**src/rtl/instruction_decode.sv**
```systemverilog
// RV64I decode stage: registers fetched word/PC, reads operands with writeback bypass, builds immediates and control.
// Latency one cycle; stall_in freezes the bundle, flush and load-use hazards insert a bubble and hold fetch.
module instruction_decode #(
    parameter int XLEN     = 64,
    parameter int ALU_OP_W = 4
) (
    input  logic                clk,
    input  logic                rst,
    input  logic                if_valid,
    input  logic [31:0]         if_instr,
    input  logic [XLEN-1:0]     if_pc,
    input  logic                stall_in,
    input  logic                flush,
    output logic                stall_out,
    output logic [4:0]          rf_rs1_addr,
    output logic [4:0]          rf_rs2_addr,
    input  logic [XLEN-1:0]     rf_rs1_data,
    input  logic [XLEN-1:0]     rf_rs2_data,
    input  logic                wb_en,
    input  logic [4:0]          wb_rd,
    input  logic [XLEN-1:0]     wb_data,
    input  logic                ex_valid,
    input  logic                ex_is_load,
    input  logic [4:0]          ex_rd,
    output logic                id_valid,
    output logic [XLEN-1:0]     id_pc,
    output logic [XLEN-1:0]     id_rs1_val,
    output logic [XLEN-1:0]     id_rs2_val,
    output logic [XLEN-1:0]     id_imm,
    output logic [4:0]          id_rd,
    output logic                id_reg_write,
    output logic [2:0]          id_class,
    output logic [ALU_OP_W-1:0] id_alu_op,
    output logic [2:0]          id_funct3,
    output logic                id_is_word,
    output logic                id_is_auipc,
    output logic                id_illegal
);
    localparam logic [6:0] OPC_LOAD      = 7'h03;
    localparam logic [6:0] OPC_OP_IMM    = 7'h13;
    localparam logic [6:0] OPC_AUIPC     = 7'h17;
    localparam logic [6:0] OPC_OP_IMM_32 = 7'h1B;
    localparam logic [6:0] OPC_STORE     = 7'h23;
    localparam logic [6:0] OPC_OP        = 7'h33;
    localparam logic [6:0] OPC_LUI       = 7'h37;
    localparam logic [6:0] OPC_OP_32     = 7'h3B;
    localparam logic [6:0] OPC_BRANCH    = 7'h63;
    localparam logic [6:0] OPC_JALR      = 7'h67;
    localparam logic [6:0] OPC_JAL       = 7'h6F;

    localparam logic [2:0] CLS_OP     = 3'd0;
    localparam logic [2:0] CLS_OP_IMM = 3'd1;
    localparam logic [2:0] CLS_LOAD   = 3'd2;
    localparam logic [2:0] CLS_STORE  = 3'd3;
    localparam logic [2:0] CLS_BRANCH = 3'd4;
    localparam logic [2:0] CLS_JAL    = 3'd5;
    localparam logic [2:0] CLS_JALR   = 3'd6;
    localparam logic [2:0] CLS_UPPER  = 3'd7;

    logic [6:0] opcode;
    logic [2:0] funct3;
    logic [6:0] funct7;
    logic [5:0] funct6;
    logic [4:0] rs1;
    logic [4:0] rs2;
    logic [4:0] rd;

    assign opcode = if_instr[6:0];
    assign rd     = if_instr[11:7];
    assign funct3 = if_instr[14:12];
    assign rs1    = if_instr[19:15];
    assign rs2    = if_instr[24:20];
    assign funct7 = if_instr[31:25];
    assign funct6 = if_instr[31:26];

    assign rf_rs1_addr = rs1;
    assign rf_rs2_addr = rs2;

    logic [XLEN-1:0] imm_i, imm_s, imm_b, imm_u, imm_j;

    assign imm_i = {{(XLEN-12){if_instr[31]}}, if_instr[31:20]};
    assign imm_s = {{(XLEN-12){if_instr[31]}}, if_instr[31:25], if_instr[11:7]};
    assign imm_b = {{(XLEN-13){if_instr[31]}}, if_instr[31], if_instr[7], if_instr[30:25],
                    if_instr[11:8], 1'b0};
    assign imm_u = {{(XLEN-32){if_instr[31]}}, if_instr[31:12], 12'b0};
    assign imm_j = {{(XLEN-21){if_instr[31]}}, if_instr[31], if_instr[19:12], if_instr[20],
                    if_instr[30:21], 1'b0};

    logic [2:0]          dec_class;
    logic [XLEN-1:0]     dec_imm;
    logic                dec_illegal;
    logic                dec_writes;
    logic                uses_rs1;
    logic                uses_rs2;
    logic [ALU_OP_W-1:0] dec_alu_op;

    always_comb begin
        dec_class   = CLS_OP;
        dec_imm     = '0;
        dec_illegal = 1'b0;
        dec_writes  = 1'b0;
        uses_rs1    = 1'b0;
        uses_rs2    = 1'b0;
        dec_alu_op  = '0;
        case (opcode)
            OPC_OP, OPC_OP_32: begin
                uses_rs1    = 1'b1;
                uses_rs2    = 1'b1;
                dec_writes  = 1'b1;
                dec_alu_op  = ALU_OP_W'({funct7[5], funct3});
                // funct7=0x20 is only meaningful for SUB and SRA
                dec_illegal = !((funct7 == 7'h00) ||
                                (funct7 == 7'h20 && (funct3 == 3'd0 || funct3 == 3'd5)));
                if (opcode == OPC_OP_32 && !(funct3 == 3'd0 || funct3 == 3'd1 || funct3 == 3'd5))
                    dec_illegal = 1'b1;
            end
            OPC_OP_IMM: begin
                dec_class  = CLS_OP_IMM;
                uses_rs1   = 1'b1;
                dec_writes = 1'b1;
                dec_imm    = imm_i;
                dec_alu_op = ALU_OP_W'({(funct3 == 3'd5) & funct7[5], funct3});
                if (funct3 == 3'd1)
                    dec_illegal = (funct6 != 6'h00);
                else if (funct3 == 3'd5)
                    dec_illegal = (funct6 != 6'h00) && (funct6 != 6'h10);
            end
            OPC_OP_IMM_32: begin
                dec_class   = CLS_OP_IMM;
                uses_rs1    = 1'b1;
                dec_writes  = 1'b1;
                dec_imm     = imm_i;
                dec_alu_op  = ALU_OP_W'({(funct3 == 3'd5) & funct7[5], funct3});
                // 32-bit shifts have a 5-bit shamt, so instr[25] must be clear
                dec_illegal = !((funct3 == 3'd0) ||
                                (funct3 == 3'd1 && funct7 == 7'h00) ||
                                (funct3 == 3'd5 && (funct7 == 7'h00 || funct7 == 7'h20)));
            end
            OPC_LOAD: begin
                dec_class   = CLS_LOAD;
                uses_rs1    = 1'b1;
                dec_writes  = 1'b1;
                dec_imm     = imm_i;
                dec_illegal = (funct3 == 3'd7);
            end
            OPC_STORE: begin
                dec_class   = CLS_STORE;
                uses_rs1    = 1'b1;
                uses_rs2    = 1'b1;
                dec_imm     = imm_s;
                dec_illegal = funct3[2];
            end
            OPC_BRANCH: begin
                dec_class   = CLS_BRANCH;
                uses_rs1    = 1'b1;
                uses_rs2    = 1'b1;
                dec_imm     = imm_b;
                dec_illegal = (funct3 == 3'd2) || (funct3 == 3'd3);
            end
            OPC_JAL: begin
                dec_class  = CLS_JAL;
                dec_writes = 1'b1;
                dec_imm    = imm_j;
            end
            OPC_JALR: begin
                dec_class   = CLS_JALR;
                uses_rs1    = 1'b1;
                dec_writes  = 1'b1;
                dec_imm     = imm_i;
                dec_illegal = (funct3 != 3'd0);
            end
            OPC_LUI, OPC_AUIPC: begin
                dec_class  = CLS_UPPER;
                dec_writes = 1'b1;
                dec_imm    = imm_u;
            end
            default: dec_illegal = 1'b1;
        endcase
    end

    logic [XLEN-1:0] rs1_val;
    logic [XLEN-1:0] rs2_val;

    assign rs1_val = (rs1 == 5'd0) ? '0 :
                     (wb_en && wb_rd == rs1) ? wb_data : rf_rs1_data;
    assign rs2_val = (rs2 == 5'd0) ? '0 :
                     (wb_en && wb_rd == rs2) ? wb_data : rf_rs2_data;

    logic load_use;

    assign load_use = if_valid && ex_valid && ex_is_load && (ex_rd != 5'd0) &&
                      ((ex_rd == rs1 && uses_rs1) || (ex_rd == rs2 && uses_rs2));

    assign stall_out = stall_in | (load_use & ~flush);

    always_ff @(posedge clk or posedge rst) begin
        if (rst) begin
            id_valid     <= 1'b0;
            id_pc        <= '0;
            id_rs1_val   <= '0;
            id_rs2_val   <= '0;
            id_imm       <= '0;
            id_rd        <= '0;
            id_reg_write <= 1'b0;
            id_class     <= '0;
            id_alu_op    <= '0;
            id_funct3    <= '0;
            id_is_word   <= 1'b0;
            id_is_auipc  <= 1'b0;
            id_illegal   <= 1'b0;
        end else if (flush) begin
            id_valid <= 1'b0;
        end else if (stall_in) begin
            id_valid <= id_valid;
        end else if (load_use) begin
            id_valid <= 1'b0;
        end else begin
            id_valid     <= if_valid;
            id_pc        <= if_pc;
            id_rs1_val   <= rs1_val;
            id_rs2_val   <= rs2_val;
            id_imm       <= dec_imm;
            id_rd        <= rd;
            id_reg_write <= dec_writes && (rd != 5'd0) && !dec_illegal;
            id_class     <= dec_class;
            id_alu_op    <= dec_alu_op;
            id_funct3    <= funct3;
            id_is_word   <= (opcode == OPC_OP_32) || (opcode == OPC_OP_IMM_32);
            id_is_auipc  <= (opcode == OPC_AUIPC);
            id_illegal   <= dec_illegal;
        end
    end
endmodule
```
**config.mk**
```make
export PLATFORM = ihp-sg13g2
export DESIGN_NAME = instruction_decode
export DESIGN_NICKNAME = d
export VERILOG_FILES = /design/src/rtl/instruction_decode.sv
export SDC_FILE = /design/constraint.sdc
export NUM_CORES = 1
export LEC_CHECK = 0
export ABC_AREA = 0
export ABC_CLOCK_PERIOD_IN_PS = 7350
export BUFFER_PORTS_ARGS = -buffer_cell sg13g2_buf_2
export CAP_MARGIN = 20
export CORE_MARGIN = 24
export CORE_UTILIZATION = 45
export DETAILED_ROUTE_END_ITERATION = 7
export PLACE_DENSITY = 0.79
export SETUP_SLACK_MARGIN = 0.4
export SYNTH_ARGS = -nofsm -noshare
export SYNTH_HDL_FRONTEND = slang
export SYNTH_SLANG_ARGS = --single-unit
```
**constraint.sdc**
```tcl
create_clock -name clk -period 7.35 [get_ports clk]
set_input_delay 1.47 -clock clk [delete_from_list [all_inputs] [get_ports clk]]
set_output_delay 1.47 -clock clk [all_outputs]
set_load 0.1 [all_outputs]
```
---- Word level (Yosys, flattened, before mapping) ----
Cells that the tools add are included.
storage, ports and cells
  flip-flop bits (word level) ............. 276
  word-level logic and storage cells ...... 105
  input bits .............................. 306
  latch bits .............................. 0
  memory bits (writable) .................. 0
  memories kept ........................... 0
  output and inout bits ................... 287
  ROM bits ................................ 0
cells by class
  order comparisons ....................... 0
  equality and inequality tests ........... 23
  bitwise logic cells ..................... 6
  shifts and indexed selects .............. 0
  divide/modulo/power cells ............... 0
  multiply operators ...................... 0
  reductions and logical operators ........ 46
  add/subtract/negate cells ............... 0
  mux-type cells .......................... 17
operators with widths
  cell                number
  $pmux 64 s5         1
  $mux 64             4
  $eq 7x6->1 const B  5
  $eq 7x5->1 const B  3
  $eq 7x7->1 const B  3
  $pmux 3 s7          1
  $eq 5x5->1          4
  $logic_and 1x1->1   15
  $logic_not 5->1     2
  $logic_or 1x1->1    10
  $reduce_bool 5->1   2
  $mux 1              9
  $reduce_or 9->1     1
  $pmux 1 s8          1
  $pmux 4 s2          1
  $reduce_or 4->1     2
  $reduce_or 8->1     1
  $eq 7x2->1 const B  1
  $logic_not 7->1     1
  $eq 3x2->1 const B  2
  $eq 3x3->1 const B  2
  $ne 6x5->1 const B  1
  $reduce_bool 6->1   1
  $reduce_or 2->1     3
  other kinds (10)    16

---- Depth between registers and ports, before layout ----
  word-level depth ........................ 9
  mapped depth ............................ 10
  gate-level depth less buffers ........... 6

---- Worst setup path after synthesis ----
No wires, ideal clock.
  kind .................................... input to output
  start ................................... in if_instr[20]
  end ..................................... out stall_out
  stages .................................. 7
  path slack .............................. 3.408 ns
  arrival time ............................ 2.472 ns
  buffers on the path ..................... 1
  data required time ...................... 5.880 ns
  cell sequence ........................... buf_1 xor2_1 nor3_1 nand3_1 o21ai_1 nand3b_1 nand2b_1
between the ends
  longest elaborated chain between the ends .. 6
ends and longest elaborated chain
  element             RTL line  text
  start: declaration  10        input logic [31:0] if_instr,
  $eq 5x5->1          192       ((ex_rd == rs1 && uses_rs1) || (ex_rd == rs2 && uses_rs2));
  $logic_and 1x1->1   192
  $logic_or 1x1->1    192
  $logic_and 1x1->1   191       assign load_use = if_valid && ex_valid && ex_is_load && (ex_rd != 5'd0) &&
  $and 1x1->1         194       assign stall_out = stall_in | (load_use & ~flush);
  $or 1x1->1          194
  end: declaration    14        output logic stall_out,
Every way passes these cells.

---- Worst setup path after layout ----
  start ................................... in if_instr[6]
  end ..................................... out stall_out
between the ends
  longest elaborated chain between the ends .. 8
  elaborated cells between the ends (all ways) .. 18
  classes of those cells .................. eq/ne (8); mux (2); bitwise (2); reduce/logical (6)
ends and longest elaborated chain
  element                                                       RTL line  text
  $eq 7x6->1, or another cell as far along                      105       case (opcode)
  $reduce_or 8->1 (no line) or $reduce_or 4->1 (tied branches)  --
  $mux 1                                                        105
  $logic_and 1x1->1                                             192
  $logic_or 1x1->1 *                                            192
  $logic_and 1x1->1 *                                           191
  $and 1x1->1 *                                                 194
  $or 1x1->1 *                                                  194
Every way passes the cells marked *; elsewhere a longest branch is shown, timed or not.

==> impl_results.md <==
* Full die area at between 0.07 and 0.08 mm²
* Syn Area/Cell at between 15 and 20 µm²
* First-pass GRT wire length at between 90000 and 100000 µm
* Post-CTS Resized at 0
* WP data required at ~5.9 ns
* Worst-Skew Late Latency at around 0.29 ns
* Gr ovfl total at 0
* RSZ-0062 raised after global routing: false
* Hold Fails Final Rpt at 0
* Initial cell density of the core at a little under half
* Top cell type by total area after synthesis: dfrbpq_1
* Post-synth net total at about 1500
* Post-synthesis cell count at ~1200
* Netlist Area Pre-Place at between 0.02 and 0.025 mm²
* Number of antenna diodes at 0
* Leakage at about 1.5 µW
* Critical path arrival at ~2.8 ns
* Design area at ~0.029 mm²
* R2R Setup Slk at between 6 and 7 ns
* Largest net degree at the start of global routing at 9
* Clk Tree Root Cell: buf_8
* Drt first pass iters at 5
* Number of synthesized register bits at 244
* Share of the synthesized area in the top cell type at between 50% and 60%
* Num CTS Buffers at 40
* Hold crit path type: reg2reg
* Placer congestion estimate at about 0.63
* Fin crit period at between 4 and 5 ns
* Drt via density at 6.060
* Total number of vias at roughly 11000
* Dpl hpwl at between 50000 and 60000 µm
* Max clock buf depth at 3
* Row count at 58
* Clock sink count at roughly 240
* Drt first-iter violations at approximately 750
* Ys Warns at 1
* Critical path capture point type: output pin
* IO Count at slightly below 600
* Clock Skew at 0 ns
* FILL cells at 2511
* Top fanout value on the critical path at 5
* # H-tree levels at 3
* Gr usage total at ~12%
* Antenna Nets Post-Route at 0
* Final Cycle Share at a little under three fifths
* Vias in the first global route at 11700
* Initial antenna violation count at 0
* Total Nets Final at roughly 2100
* Core area at roughly 0.049 mm²
* Synth area leaders: dfrbpq_1 (52%), mux2_1 (19%), nand2_1 (8.2%)
* Post-route insts no fill at roughly 1800
* CTS clk-pin slew, worst paths at 0.03 ns
* Die width at between 200 and 300 µm
* Status: finished clean
* Cells after DPL at approximately 1800
* Area grow syn2layout at 28.76%
* Slew headroom at between 70% and 80%
* # Taps at 0
* Pwr dens at 146.2 mW/mm²
* Final Power at approximately 4300 µW
* Netlist cell types at 34
* FMAX at 0.2368 GHz
* Final Max Tran Viols at 0
* Hold-fix buffers at CTS at 0
* TNS Setup at 0 ns
* Crit path kind: in2out
* Hold Worst Slack at around 0.31 ns
* Max-fanout violation count at 0
* Finish-stage setup viols at 0
* IO buf count at approximately 590
* Worst-margin pin slew at ~0.54 ns
* DRC violations left at 0
* Max Cap Violations at 0
* Startpoint Class: input pin
* Post-CTS Setup Bufs at 0
* Drt wl/cell at about 38 µm
* Share of layout cells above drive strength 1 at 34.77%
* CTS tree: done
* Worst VDD drop at 3.064 mV
* Die height at approximately 270 µm
* Seq/Total Area, Yosys at around 52%
* Placed Area at approximately 0.028 mm²
* Final WL at approximately 70000 µm
## metal layers
metal | global-route usage, % | wire [µm] | up-vias
Metal5 | 0 | 122 | -
Metal1 | - | - | 5487
Metal3 | 19.10 | 31900 | 379
Metal4 | 0.5630 | 2582 | 21
Metal2 | 27.36 | 34530 | 5251
## worst max-delay path, stage by stage
cell and delay (ns):
buf_2 0.08, nand2b_2 0.15, nor4_1 0.26, nor2_1 0.08
o21ai_1 0.24, nand3b_1 0.17, nand2b_1 0.07, buf_2 0.23
## worst paths after layout
path,startpoint,end,cells past startpoint
max in group asynchronous,rst,id_rs1_val[54]$_DFFE_PP0P_,9
worst max register to register,id_rs1_val[27]$_DFFE_PP0P_,id_rs1_val[27]$_DFFE_PP0P_,1
min in group asynchronous,rst,id_pc[35]$_DFFE_PP0P_,2
worst min-delay path,id_pc[62]$_DFFE_PP0P_,id_pc[62]$_DFFE_PP0P_,1
worst max-delay path,if_instr[6],stall_out,8
worst min register to register,id_pc[62]$_DFFE_PP0P_,id_pc[62]$_DFFE_PP0P_,1
## area by class of cell
class / instances / area (µm²) / share of cell area [%]
inverter: 10 / 54.43 / 0.1849
timing repair buffer: 747 / 6496 / 22.07
clock inverter: 1 / 10.89 / 0.03698
clock buffer: 41 / 1664 / 5.652
sequential: 244 / 11950 / 40.61
multi-input combinational: 795 / 9257 / 31.45
## cell families (layout without fill, tap and decap cells)
group,count (synthesis),count (layout),synth area share [%]
DFF,244,244,52.29
buffers and inverters,138,799,7.215
muxes,243,243,19.29
AOI/OAI and AO/OA,182,182,7.770
and+or+nand+nor,349,349,12.10
xor gates and xnor gates,21,21,1.333
## stage by stage
step                utilization [%]  setup WS (ns)
global route                  59.64          3.011
floorplan                         -          1.547
detailed placement            56.25          3.138
finish                        59.64          3.127
CTS                           59.64          3.134
global placement              56.25          3.194
## synthesized netlist by cell type (all sizes together)
cell type,n
a21o,29
a21oi,139
a221oi,2
a22oi,2
and2,18
and3,3
buf,128
dfrbpq,244
inv,10
mux2,243
nand2,259
nand2b,8
nand3,8
nand3b,4
nand4,4
nor2,11
nor2b,6
nor3,9
nor4,10
o21ai,10
or2,6
or3,2
or4,1
xnor2,7
xor2,14
## sequential cells by signal, summed over array words and instances (netlist names)
register and count:
id_reg_write 1, id_illegal 1, id_rs1_val 64, id_class 3, id_is_auipc 1, id_pc 64
id_funct3 3, id_valid 1, id_imm 32, id_rs2_val 64, id_rd 5, id_is_word 1
id_alu_op 4
## power by group
group | internal [µW] | switching, µW | total [µW]
sequential | 2000 | 62.4 | 2060
clock | 723 | 392 | 1120
combinational | 271 | 857 | 1130
total | 2990 | 1310 | 4300
## placed cells by master, fill, tap and decap left out, drive strengths merged
cell type / count
a21o: 29
or3: 2
nand4: 4
a22oi: 2
nand3: 8
or4: 1
xor2: 14
mux2: 243
and2: 18
buf: 788
or2: 6
nor2: 11
a21oi: 139
a221oi: 2
nand2: 259
nor2b: 6
inv: 11
nor3: 9
dfrbpq: 244
nand2b: 8
nand3b: 4
o21ai: 10
and3: 3
nor4: 10
xnor2: 7
Power figures use the tool's default switching activity.
